### config.mk
export PLATFORM = asap7
export DESIGN_NAME = seq_pattern_gen_flat
export DESIGN_NICKNAME = d
export VERILOG_FILES = /design/src/rtl/seq_pattern_gen_if.sv /design/src/rtl/seq_pattern_gen.sv /design/src/flat_wrapper.sv
export SDC_FILE = /design/constraint.sdc
export NUM_CORES = 1
export LEC_CHECK = 0
export ABC_AREA = 1
export BUFFER_PORTS_ARGS = -buffer_cell BUFx2_ASAP7_75t_R
export CAP_MARGIN = 20
export CORE_MARGIN = 0.5
export CORE_UTILIZATION = 42
export CORNER = TC
export DETAILED_ROUTE_END_ITERATION = 10
export PLACE_DENSITY = 0.64
export SYNTH_ARGS = -nofsm -noshare
export SYNTH_HDL_FRONTEND = slang
export SYNTH_SLANG_ARGS = --single-unit
export TNS_END_PERCENT = 5
### constraint.sdc
# times in ps, capacitances in fF
create_clock -name clk -period 330 [get_ports clk]
set_clock_uncertainty 15 [all_clocks]
set_input_delay 66 -clock clk [delete_from_list [all_inputs] [get_ports clk]]
set_output_delay 66 -clock clk [all_outputs]
set_load 10 [all_outputs]
### src/rtl/seq_pattern_gen_if.sv
// seq_pattern_gen_if: start/ready request bus and serial output bundle for
// seq_pattern_gen. The master side issues requests and consumes the stream.
// The slave side is the generator itself.
interface seq_pattern_gen_if #(
    parameter int WIDTH = 4,
    parameter int RPT_W = 4,
    parameter int GAP_W = 4
);
    logic             start;
    logic [WIDTH-1:0] pattern;
    logic [RPT_W-1:0] repeat_cnt;
    logic [GAP_W-1:0] gap;
    logic             ready;
    logic             busy;
    logic             dout;
    logic             dout_valid;
    logic             frame_start;
    logic             done;

    modport master (
        output start, pattern, repeat_cnt, gap,
        input  ready, busy, dout, dout_valid, frame_start, done
    );

    modport slave (
        input  start, pattern, repeat_cnt, gap,
        output ready, busy, dout, dout_valid, frame_start, done
    );
endinterface

### src/rtl/seq_pattern_gen.sv
// seq_pattern_gen: serial pattern transmitter.
// - Accepts a WIDTH-bit pattern, a repeat count and an inter-frame gap on a
//   start/ready handshake.
// - Shifts the pattern out MSB-first the requested number of times, with idle
//   gap cycles between repetitions.
// - All outputs are registered.
// Optional build macro SEQ_GEN_PRBS_FILL_EN: non-valid cycles carry a 7-bit
// LFSR (x^7+x^6+1) filler bit instead of a constant 0.
module seq_pattern_gen #(
    parameter int WIDTH = 4,
    parameter int RPT_W = 4,
    parameter int GAP_W = 4
) (
    input  logic              clk,
    input  logic              rst_n,
    seq_pattern_gen_if.slave  bus
);

    localparam int IDX_W = (WIDTH > 2) ? $clog2(WIDTH) : 1;

    typedef enum logic [1:0] {
        IDLE  = 2'd0,
        SHIFT = 2'd1,
        GAP   = 2'd2
    } state_e;

    state_e           state_q, state_d;
    logic [IDX_W-1:0] bit_idx_q, bit_idx_d;     // index of the bit currently on dout
    logic [RPT_W-1:0] rpt_left_q, rpt_left_d;   // repetitions still to send after this one
    logic [GAP_W-1:0] gap_cnt_q, gap_cnt_d;     // gap cycles left, including the current one
    logic [GAP_W-1:0] gap_q, gap_d;
    logic [WIDTH-1:0] pat_q, pat_d;
    logic [WIDTH-1:0] shift_q, shift_d;         // remaining bits, next bit at the MSB

    logic ready_q, ready_d;
    logic busy_q, busy_d;
    logic dout_q, dout_d;
    logic dout_valid_q, dout_valid_d;
    logic frame_start_q, frame_start_d;
    logic done_q, done_d;

    logic             filler;
    logic             launch;
    logic [WIDTH-1:0] launch_pat;

    // Next-state and next-output logic for the IDLE/SHIFT/GAP sequencer.
    always_comb begin
        // NOTE: every variable gets a default before the case so no path
        // leaves it unassigned, which would infer a latch.
        state_d       = state_q;
        bit_idx_d     = bit_idx_q;
        rpt_left_d    = rpt_left_q;
        gap_cnt_d     = gap_cnt_q;
        gap_d         = gap_q;
        pat_d         = pat_q;
        shift_d       = shift_q;
        ready_d       = 1'b0;
        busy_d        = 1'b1;
        dout_d        = filler;
        dout_valid_d  = 1'b0;
        frame_start_d = 1'b0;
        done_d        = 1'b0;
        launch        = 1'b0;
        launch_pat    = pat_q;

        case (state_q)
            IDLE: begin
                ready_d = 1'b1;
                busy_d  = 1'b0;
                if (bus.start) begin
                    pat_d      = bus.pattern;
                    gap_d      = bus.gap;
                    // A repeat count of 0 means one repetition, so nothing is left after it.
                    rpt_left_d = (bus.repeat_cnt == '0) ? '0 : bus.repeat_cnt - RPT_W'(1);
                    launch     = 1'b1;
                    launch_pat = bus.pattern;
                end
            end

            SHIFT: begin
                if (bit_idx_q != '0) begin
                    bit_idx_d    = bit_idx_q - IDX_W'(1);
                    dout_d       = shift_q[WIDTH-1];
                    shift_d      = shift_q << 1;
                    dout_valid_d = 1'b1;
                end else if (rpt_left_q != '0) begin
                    rpt_left_d = rpt_left_q - RPT_W'(1);
                    if (gap_q != '0) begin
                        state_d   = GAP;
                        gap_cnt_d = gap_q;
                    end else begin
                        // A gap of 0 starts the next repetition with no bubble.
                        launch = 1'b1;
                    end
                end else begin
                    state_d = IDLE;
                    ready_d = 1'b1;
                    busy_d  = 1'b0;
                    done_d  = 1'b1;
                end
            end

            GAP: begin
                if (gap_cnt_q == GAP_W'(1)) begin
                    launch = 1'b1;
                end else begin
                    gap_cnt_d = gap_cnt_q - GAP_W'(1);
                end
            end

            default: begin
                state_d = IDLE;
            end
        endcase

        // A frame begins: put the MSB on dout and queue the rest behind it.
        if (launch) begin
            state_d       = SHIFT;
            bit_idx_d     = IDX_W'(WIDTH - 1);
            gap_cnt_d     = '0;
            dout_d        = launch_pat[WIDTH-1];
            shift_d       = launch_pat << 1;
            dout_valid_d  = 1'b1;
            frame_start_d = 1'b1;
            ready_d       = 1'b0;
            busy_d        = 1'b1;
        end
    end

    // State, counter and output registers.
    always_ff @(posedge clk or negedge rst_n) begin
        if (!rst_n) begin
            state_q       <= IDLE;
            bit_idx_q     <= '0;
            rpt_left_q    <= '0;
            gap_cnt_q     <= '0;
            gap_q         <= '0;
            pat_q         <= '0;
            shift_q       <= '0;
            ready_q       <= 1'b1;
            busy_q        <= 1'b0;
            dout_q        <= 1'b0;
            dout_valid_q  <= 1'b0;
            frame_start_q <= 1'b0;
            done_q        <= 1'b0;
        end else begin
            // NOTE: non-blocking assignments, so every register samples the
            // pre-edge values no matter in which order these lines run.
            state_q       <= state_d;
            bit_idx_q     <= bit_idx_d;
            rpt_left_q    <= rpt_left_d;
            gap_cnt_q     <= gap_cnt_d;
            gap_q         <= gap_d;
            pat_q         <= pat_d;
            shift_q       <= shift_d;
            ready_q       <= ready_d;
            busy_q        <= busy_d;
            dout_q        <= dout_d;
            dout_valid_q  <= dout_valid_d;
            frame_start_q <= frame_start_d;
            done_q        <= done_d;
        end
    end

`ifdef SEQ_GEN_PRBS_FILL_EN
    logic [6:0] lfsr_q, lfsr_d;

    assign filler = lfsr_q[6];

    // The LFSR steps only on edges that drive a filler (non-valid) cycle.
    always_comb begin
        lfsr_d = lfsr_q;
        if (!dout_valid_d) begin
            lfsr_d = {lfsr_q[5:0], lfsr_q[6] ^ lfsr_q[5]};
        end
    end

    // LFSR register; the seed of all ones gives seven 1s and then a 0.
    always_ff @(posedge clk or negedge rst_n) begin
        if (!rst_n) begin
            lfsr_q <= 7'h7F;
        end else begin
            lfsr_q <= lfsr_d;
        end
    end
`else
    assign filler = 1'b0;
`endif

    assign bus.ready       = ready_q;
    assign bus.busy        = busy_q;
    assign bus.dout        = dout_q;
    assign bus.dout_valid  = dout_valid_q;
    assign bus.frame_start = frame_start_q;
    assign bus.done        = done_q;

endmodule
### src/flat_wrapper.sv
// flat-port wrapper written by rule: the top's interface ports become plain ports
module seq_pattern_gen_flat 
#(
    parameter int WIDTH = 4,
    parameter int RPT_W = 4,
    parameter int GAP_W = 4
)
  (clk, rst_n, bus_start, bus_pattern, bus_repeat_cnt, bus_gap, bus_ready, bus_busy, bus_dout, bus_dout_valid, bus_frame_start, bus_done);
  seq_pattern_gen_if #(.WIDTH(WIDTH), .RPT_W(RPT_W), .GAP_W(GAP_W)) bus_i ();
  input  logic clk;
  input  logic rst_n;
  input wire logic [$bits(bus_i.start)-1:0] bus_start;
  input wire logic [$bits(bus_i.pattern)-1:0] bus_pattern;
  input wire logic [$bits(bus_i.repeat_cnt)-1:0] bus_repeat_cnt;
  input wire logic [$bits(bus_i.gap)-1:0] bus_gap;
  output wire logic [$bits(bus_i.ready)-1:0] bus_ready;
  output wire logic [$bits(bus_i.busy)-1:0] bus_busy;
  output wire logic [$bits(bus_i.dout)-1:0] bus_dout;
  output wire logic [$bits(bus_i.dout_valid)-1:0] bus_dout_valid;
  output wire logic [$bits(bus_i.frame_start)-1:0] bus_frame_start;
  output wire logic [$bits(bus_i.done)-1:0] bus_done;
  assign bus_i.start = bus_start;
  assign bus_i.pattern = bus_pattern;
  assign bus_i.repeat_cnt = bus_repeat_cnt;
  assign bus_i.gap = bus_gap;
  assign bus_ready = bus_i.ready;
  assign bus_busy = bus_i.busy;
  assign bus_dout = bus_i.dout;
  assign bus_dout_valid = bus_i.dout_valid;
  assign bus_frame_start = bus_i.frame_start;
  assign bus_done = bus_i.done;
  seq_pattern_gen #(.WIDTH(WIDTH), .RPT_W(RPT_W), .GAP_W(GAP_W)) u_core (.clk(clk), .rst_n(rst_n), .bus(bus_i));
endmodule
### After elaboration in Yosys (flattened, before gate mapping)

Index checks and enable logic that the tools add are counted.

* $add $sub $neg: 4
* eq/ne operators: 12
* reduce and logical (&&, ||, !) cells: 15
* mux-type cells: 46

Operators by type and width (count)
* $mux W4: 14
* $mux W1: 19
* $pmux W4 S2: 2
* $mux W2: 7
* $sub A4 B1 Y4 const B: 3
* $reduce_bool A2 Y1: 4
* $reduce_bool A4 Y1: 2
* $ne A3 B1 Y1 const B: 2
* $ne A3 B2 Y1 const B: 2
* $reduce_and A5 Y1: 1
* $eq A4 B1 Y1 const B: 1
* $logic_not A4 Y1: 1
* $ne A2 B1 Y1 const B: 2
* $ne A2 B2 Y1 const B: 2
* $ne A4 B3 Y1 const B: 1
* $pmux W1 S2: 2
* $pmux W2 S2: 1
* $reduce_and A2 Y1: 2
* $reduce_and A4 Y1: 1
* $pmux W1 S3: 1
* $reduce_and A3 Y1: 1
* $reduce_bool A3 Y1: 1
* $eq A2 B1 Y1 const B: 1
* $eq A2 B2 Y1 const B: 1
* 3 further kinds: 3

* bits of input ports: 15
* word-level logic and storage cells: 90
* register bits after elaboration: 30

### Depth between registers and ports, before layout

Gate-level depths: netlist of the first run.

* depth in word-level cells: 7
* depth in mapped cells: 9
* depth with buffers taken out: 8

### Worst setup path after synthesis of the first run

Ideal clock, no wire load.

* kind: reg2reg
* start point: register u_core.state_q[0]
* end point: register u_core.gap_cnt_q[2]
* arrival time: 227.6 ps
* setup time: 28.5 ps
* clock period less this slack: 271.1 ps
* setup slack: 58.9 ps
* path buffers: 1
* stages on the path, launching flop included: 10
* path through: DFFASRHQNx1 > BUFx6f > INVx2 > NAND2x2 > INVx3 > NAND2x2 > NOR2x1 > NOR2x2 > AOI21x1 > OAI21x1

* longest elaborated chain between the ends: 4
* elaborated cells on any way between the ends: 12

Ends and longest elaborated chain
* start, declared: line seq_pattern_gen.sv:27 `state_e state_q, state_d;`
* start signal, assigned: line seq_pattern_gen.sv:149 `state_q <= state_d;`
* $eq A2 B2 Y1, or another cell as far along: line seq_pattern_gen.sv:66 `case (state_q)`
* $pmux W1 S3: line seq_pattern_gen.sv:66
* $ne A3 B2 Y1 (no source line), or another cell as far along
* $reduce_and A5 Y1 (no source line)
* end signal, assigned: line seq_pattern_gen.sv:152 `gap_cnt_q <= gap_cnt_d;`
* end, declared: line seq_pattern_gen.sv:30 `logic [GAP_W-1:0] gap_cnt_q, gap_cnt_d;`

Parallel ways exist; a longest one is shown, timed or not.
A chain may end at the register's enable or synchronous reset.

### Final worst setup path of the first run

* start point: register u_core.state_q[0]
* end point: register u_core.bit_idx_q[0]

* longest elaborated chain between the ends: 4
* elaborated cells on any way between the ends: 8

Ends and longest elaborated chain
* $eq A2 B2 Y1, or another cell as far along: line seq_pattern_gen.sv:66
* $pmux W1 S3: line seq_pattern_gen.sv:66
* $reduce_bool A2 Y1 (no source line)
* $reduce_and A2 Y1 (no source line)
* end signal, assigned: line seq_pattern_gen.sv:150 `bit_idx_q <= bit_idx_d;`
* end, declared: line seq_pattern_gen.sv:28 `logic [IDX_W-1:0] bit_idx_q, bit_idx_d;`

Parallel ways exist; a longest one is shown, timed or not.

==> reports/qor.yml, run 1 <==
cts:
  hold_fix_buffers_at_cts: 0
  post_cts.resized_instances: 0
  worst_case_clock_buffer_depth: 2
  clock_latency_ps: 50
  clock-root-buffer: "BUFx2_ASAP7_75t_R"
  cts_post_setup_buffers_inserted: 0
  cts.clk_slew.worst_paths_ps: 31
  cts_made_buffers: 5
  cts.sinks: 29
  cts_tree: "built"
  cts-htree-levels: 2
floorplanning:
  floorplan.initialDensity_pct: 42.50
  fp.dieArea_um2: 74.03
  floorplan.io_pins: 21
  die_h_um: 8.604
  die_w_um: 8.604
  core_um2: 57.15
  floorplan.rows: 28
flow_run:
  drv.max_cap_violation_count: 0
route:
  route.detailed.drc: 0
  route.detailed.vias_per_inst: 5.279
  wl_um: 351
  detailroute.wirelength.m4_um: 15
  via_count: 1478
  antenna_violating_nets_post_route: 0
  drt_first_iter_violations: 13
  wl_m2_um: 148
  drt_pass1_iterations: 2
  wl_per_cell_um: 1.254
  m3_wirelength_um: 176
power_and_ir_drop:
  cell_area_power_density_mw_per_mm2: 5565
  share_clk_of_total_power_pct: 49.2
  p_int_uw: 117.8
  p_sw_uw: 45.45
  vdd.ir_drop.worst_mv: 1.468
  comb_power_share_pct: 7.3
  power_leakage_nw: 23.56
  power.sequential.fraction_pct: 43.6
  p_sw_share_pct: 27.84
finish:
  post-route-util_pct: 51.33
  diodes: 0
  synth_to_layout_area_growth_pct: 20.77
  final-seq-area_um2: 10.99
  layout-drive-gt1-share_pct: 24.11
  post_layout_nonfiller_instances: 280
  final_net_count: 238
  area_taken_by_multi_input_logic_gates_um2: 11.62
  n_fill_cell: 321
  most_frequent_cells_in_the_layout: "DFFASRHQNx1_ASAP7_75t_R (29), TIEHIx1_ASAP7_75t_R (29), BUFx2_ASAP7_75t_R (26)"
critical_path:
  crit_required_ps: 347
  cp.arrival_ps: 312
  timing.critical_path.fanout_max: 11
  startpoint_type: "register"
  setup.worst_path.end_class: "register"
  path_class: "reg -> reg"
place:
  dp.final_hpwl_um: 290.5
  io_buffer_count: 20
  gpl.final_weighted_congestion: 0.5211
  placed_cells: 271
logic_synthesis:
  yosys_most_used_dff: "DFFASRHQNx1_ASAP7_75t_R"
  ys_ff_latch: 29
  yosysWarnings: 1
  ys_types: 26
  async_reset_ff_share_pct: 100.0
  syn-mean-instance-area_um2: 0.1446
  yosysSeqAreaShare_pct: 45.26
  compound_gate_fraction_of_synth_area_pct: 21.01
  syn-cell-area_um2: 24.29
  syn-instance-count: 168
  post_synth_xor_area_fraction_pct: 2.641
  post_synth_fa_ha_maj_area_fraction_pct: 0
  synth-simple-area-share_pct: 24.19
  synth_comb_area_leader: "simple AND/OR/NAND/NOR gates"
grt:
  globalRoute.totalOverflow: 0
  grt_pass1_vias: 1496
  global_route_wire_length_before_repair_um: 634
  grt_start_max_net_pins: 17
  groute.usage.overall_pct: 6.621
sta:
  finalSetupViolations: 0
  max_freq_mhz: 3388
  worst_slew_pin_slew_ps: 86.00
  period_minus_slack_ps: 295.2
  report.final.slew_viol_count: 0
  setup_tns_ps: 0
  fin_worst_hold_slack_ps: 16.38
  endpoints_failing_hold: 0
  setup_repair_after_global_routing_missed_its_margin: "false"
  max_slew_margin_pct: 73.12
  fin_crit_sh_pct: 89.44
run_status:
  outcome: "finished, final reports clean"
hold_path:
  worstHoldPathType: "in -> async"
==> cell type report <==
class / count / share of cell area [%]
multi-input cells: 110 / 39.61
flip-flops and latches: 29 / 37.48
repair buffers: 24 / 6.113
well taps: 56 / 5.567
tie cells: 29 / 4.324
inverters: 24 / 3.976
clock buffers: 7 / 2.634
clock inverters: 1 / 0.2982
==> final timing paths <==
check	from	to	slack [ps]	cells after the start
setup / recovery	u_core.state_q[0]	u_core.bit_idx_q[0]	35	8
hold / removal	rst_n	u_core.pat_q[1]	16	2
setup reg to reg	u_core.state_q[0]	u_core.bit_idx_q[0]	35	8
hold reg to reg	u_core.shift_q[3]	u_core.shift_q[3]	41	1
max in group asynchronous	rst_n	u_core.bus.busy	213	3
min in group clk	bus_gap[0]	u_core.gap_q[0]	16	2
==> synthesized netlist by cell type, types with 3 or more instances <==
library cell	n	area [um^2]
AO21x1_ASAP7_75t_R	19	1.662
INVx2_ASAP7_75t_R	3	0.1750
INVx1_ASAP7_75t_R	19	0.8311
AND2x2_ASAP7_75t_R	6	0.5249
NOR2x1_ASAP7_75t_R	20	1.750
OAI21x1_ASAP7_75t_R	18	2.100
NAND2x2_ASAP7_75t_R	3	0.4374
NAND2x1_ASAP7_75t_R	14	1.225
XOR2x2_ASAP7_75t_R	4	0.6415
AOI21x1_ASAP7_75t_R	7	0.8165
AND3x1_ASAP7_75t_R	4	0.3499
NAND3x1_ASAP7_75t_R	6	0.9623
DFFASRHQNx1_ASAP7_75t_R	29	10.99
==> logic make-up (layout without fill, tap and decap cells) <==
| logic type | after synthesis | count (layout) |
|---|---|---|
| flip-flops | 29 | 29 |
| AO/OA/AOI/OAI | 48 | 48 |
| XOR/XNOR | 4 | 4 |
| buffers and inverters | 28 | 56 |
| other | 1 | 29 |
| AND/OR/NAND/NOR | 58 | 58 |
==> metrics by stage <==
stage	power, mW	instance area [um^2]	setup slack [ps]
6_report	0.1633	29.34	34.83
5_1_grt	0.1682	29.34	22.97
4_1_cts	0.1643	29.26	35.11
3_5_place_dp	0.08525	28.40	34.86
3_3_place_gp	0.08526	28.40	38.81
2_1_floorplan	0.07954	25.52	58.91
==> power by group through the flow <==
stage          combinational [mW]  clock, mW  sequential [mW]
6_report                   0.0119     0.0803           0.0711
5_1_grt                    0.0128     0.0844           0.0710
4_1_cts                    0.0117     0.0815           0.0711
3_5_place_dp               0.0117          0           0.0736
3_3_place_gp               0.0117          0           0.0736
2_1_floorplan             0.00596          0           0.0736
==> worst max-delay path: stages, from the launching register on <==
cell and delay [ps]:
DFFASRHQNx1_ASAP7_75t_R 89, INVx2_ASAP7_75t_R 20, NAND2x2_ASAP7_75t_R 13, BUFx3_ASAP7_75t_R 32, NOR3x1_ASAP7_75t_R 22, NAND2x1_ASAP7_75t_R 16, NAND2x1_ASAP7_75t_R 36, AOI21x1_ASAP7_75t_R 20
OAI21x1_ASAP7_75t_R 10
==> sequential cells by signal, summed over array words and instances (netlist names) <==
register	count
u_core.pat_q	4
u_core.bus.dout	1
u_core.gap_cnt_q	4
u_core.bus.done	1
u_core.bus.busy	1
u_core.shift_q	3
u_core.bus.frame_start	1
u_core.gap_q	4
u_core.bus.ready	1
u_core.state_q	2
u_core.rpt_left_q	4
u_core.bit_idx_q	2
u_core.bus.dout_valid	1
==> layer usage <==
layer | share of wire [%] | GRT usage, %
M7 | 0 | 0
M6 | 0 | 0
M5 | 2.6 | 1.898
M4 | 4.3 | 2.199
M3 | 50 | 13.55
M2 | 42 | 14.52
(Power assumes the default switching activity.)
==> run 2, diff against run 1 <==
Settings changed: CORE_UTILIZATION 42 to 55, PLACE_DENSITY 0.64 to 0.79.
==> run 2 against run 1 <==
Sequential share of layout area increased by 0.62 points. Clock power decreased by 18%. Via count increased by 5.7%. Clock-buffer cell count unchanged. Worst setup slack improved by 9.6 ps. Cell count decreased by 3.2%. Total power decreased by 9.2%. Critical path type unchanged. Sequential power about the same. Fmax increased by 3.4%. Non-clock buffer count decreased by 1. Final area decreased by 1.6%. Critical endpoint is now u_core.gap_cnt_q[3].
==> reports/qor.yml, run 2 (same netlist as run 1, synthesis figures left out) <==
grt:
  m3_usage_grt_pct: 18.03  # +4.5 points
  grt_pass1_vias: 1526  # +2.0%
  gr_layer_usage_m2_pct: 20.08  # +5.6 points
  grt_start_max_net_pins: 30  # +13
  global_route_wire_length_before_repair_um: 648  # +2.2%
  m4_usage_pct: 2.952  # +0.75 points
  globalRoute.totalOverflow: 0  # unchanged
  global_route.peak_usage_layer: "M2"
  groute.usage.overall_pct: 8.974  # +2.4 points
critical_path:
  standard_cell_with_the_maximum_stage_delay_on_the_critical_path: "DFFASRHQNx1_ASAP7_75t_R"
  startpoint_type: "register"
  worstReg2RegStart: "u_core.gap_q[0]"
  path_class: "reg -> reg"
  timing.critical_path.fanout_max: 9  # -2
  crit_path_frequent_cell: "NOR2x1_ASAP7_75t_R"
  setup.worst_path.end_class: "register"
  startpoint: "u_core.gap_q[0]"
  cp_cell_sequence: "NAND2x1 -> NOR2x1 -> NAND2x2 -> NOR2x1 -> NOR2x2 -> AOI21x1 -> OAI21x1"
  cp.arrival_ps: 300  # -12 ps
  cp_slowest_stage_delay_ps: 76  # -13 ps
  crit_required_ps: 345  # -2 ps
sta:
  max_slew_margin_pct: 61.07  # -12 points
  report.final.slew_viol_count: 0  # unchanged
  worst_slew_pin_slew_ps: 124.6  # +38.57 ps
  fin_crit_sh_pct: 86.54  # -2.9 points
  setup_repair_after_global_routing_missed_its_margin: "false"
  period_minus_slack_ps: 285.6  # -9.572 ps
  setup_tns_ps: 0  # unchanged
  timing.final.ws_setup_ps: 44.40  # +9.572 ps
  finalSetupViolations: 0  # unchanged
  max_freq_mhz: 3501  # +3.4%
  endpoints_failing_hold: 0  # unchanged
flow_run:
  drv.max_cap_violation_count: 0  # unchanged
cts:
  cts.clk_slew.worst_paths_ps: 29  # -2 ps
  cts_tree: "built"
  post_cts.resized_instances: 0  # unchanged
  hold_fix_buffers_at_cts: 0  # unchanged
  cts_post_setup_buffers_inserted: 0  # unchanged
  clock_latency_ps: 50  # about the same
  clock-root-buffer: "BUFx2_ASAP7_75t_R"
  cts.sinks: 29  # unchanged
  worst_case_clock_buffer_depth: 2  # unchanged
  cts-htree-levels: 2  # unchanged
  cts_made_buffers: 5  # unchanged
finish:
  post-route-util_pct: 67.59  # +16 points
  diodes: 0  # unchanged
  layout-drive-gt1-share_pct: 23.77  # -0.34 points
  final-seq-area_um2: 10.99  # unchanged
  most_frequent_cells_in_the_layout: "DFFASRHQNx1_ASAP7_75t_R (29), TIEHIx1_ASAP7_75t_R (29), BUFx2_ASAP7_75t_R (26)"
  synth_to_layout_area_growth_pct: 18.79
  final_net_count: 237  # -0.42%
  area_taken_by_multi_input_logic_gates_um2: 11.62  # unchanged
  n_fill_cell: 244  # -24%
floorplanning:
  floorplan.io_pins: 21  # unchanged
  floorplan.rows: 24  # -14%
  die_w_um: 7.645  # -11%
  floorplan.initialDensity_pct: 56.90  # +14 points
  die_h_um: 7.645  # -11%
  core_um2: 42.69  # -25%
  fp.dieArea_um2: 58.45  # -21%
route:
  wl_um: 375  # +6.8%
  via_count: 1562  # +5.7%
  route.detailed.vias_per_inst: 5.764  # +9.2%
  antenna_violating_nets_post_route: 0  # unchanged
  route.detailed.drc: 0  # unchanged
  wl_per_cell_um: 1.384  # +10%
  drt_first_iter_violations: 15  # +2
  drt_pass1_iterations: 3  # +1
hold_path:
  worst_hold_startpoint: "bus_gap[0]"
  worstHoldPathType: "in -> reg"
power_and_ir_drop:
  cell_area_power_density_mw_per_mm2: 5137  # -7.7%
  power_leakage_nw: 23.27  # -1.2%
  total_power_uw: 148.2  # -9.2%
  vdd.ir_drop.worst_mv: 1.476  # +0.55%
place:
  io_buffer_count: 20  # unchanged
  dp.final_hpwl_um: 293.5  # +1.0%
  gpl.final_weighted_congestion: 0.5085  # -2.4%
  preCtsSetupSlack_ps: 47.13  # +12.26 ps
run_status:
  outcome: "finished, final reports clean"
run 2: changes by cell type in the layout (fill, tap and decap cells not counted):
| cell | previous run | this run |
|---|---|---|
| BUFx10_ASAP7_75t_R | 2 | 0 |
| BUFx8_ASAP7_75t_R | 0 | 1 |
| INVx3_ASAP7_75t_R | 1 | 2 |
| INVx4_ASAP7_75t_R | 2 | 1 |
run 2: final timing paths:
path | end | slack, ps | cells past startpoint
min in group asynchronous | u_core.gap_q[3] | 18 | 1
hold / removal | u_core.gap_q[0] | 16 | 2
setup / recovery | u_core.gap_cnt_q[3] | 44 | 7
setup reg to reg | u_core.gap_cnt_q[3] | 44 | 7
max in group asynchronous | u_core.bus.ready | 221 | 1
hold reg to reg | u_core.shift_q[3] | 41 | 1
run 2: layout make-up:
class,count,area share [%]
timing repair buffer,23,5.963
tap,48,4.851
tie,29,4.396
inverter,24,4.042
multi-input combinational,110,40.27
clock inverter,1,0.2527
sequential,29,38.10
clock buffer,7,2.122
run 2: report_power, final:
group          switching (mW)  internal, mW
clock                  0.0360        0.0296
combinational         0.00713       0.00424
sequential                  0        0.0712
total                  0.0432         0.105
run 2: through the flow:
stage / cells / hold WS (ps) / instance area [um^2]
2_1_floorplan: 196 / 24.33 / 25.52
3_3_place_gp: 263 / 41.52 / 28.17
3_5_place_dp: 263 / 43.28 / 28.17
4_1_cts: 271 / 15.96 / 28.85
5_1_grt: 271 / 12.64 / 28.85
6_report: 271 / 16.43 / 28.85
run 2: critical path: cells and delay by family, from the launching register on:
family	cells	cell delay, ps
and+or+nand+nor	5	120
DFF	1	76
AOI/OAI and AO/OA	2	52
run 2: per-layer routing:
| layer | part of all wire (%) | wire length (um) |
|---|---|---|
| M2 | 37 | 137 |
| M6 | 0 | 0 |
| M4 | 8.0 | 30 |
| M7 | 0 | 0 |
| M3 | 53 | 199 |
| M5 | 2.1 | 8 |
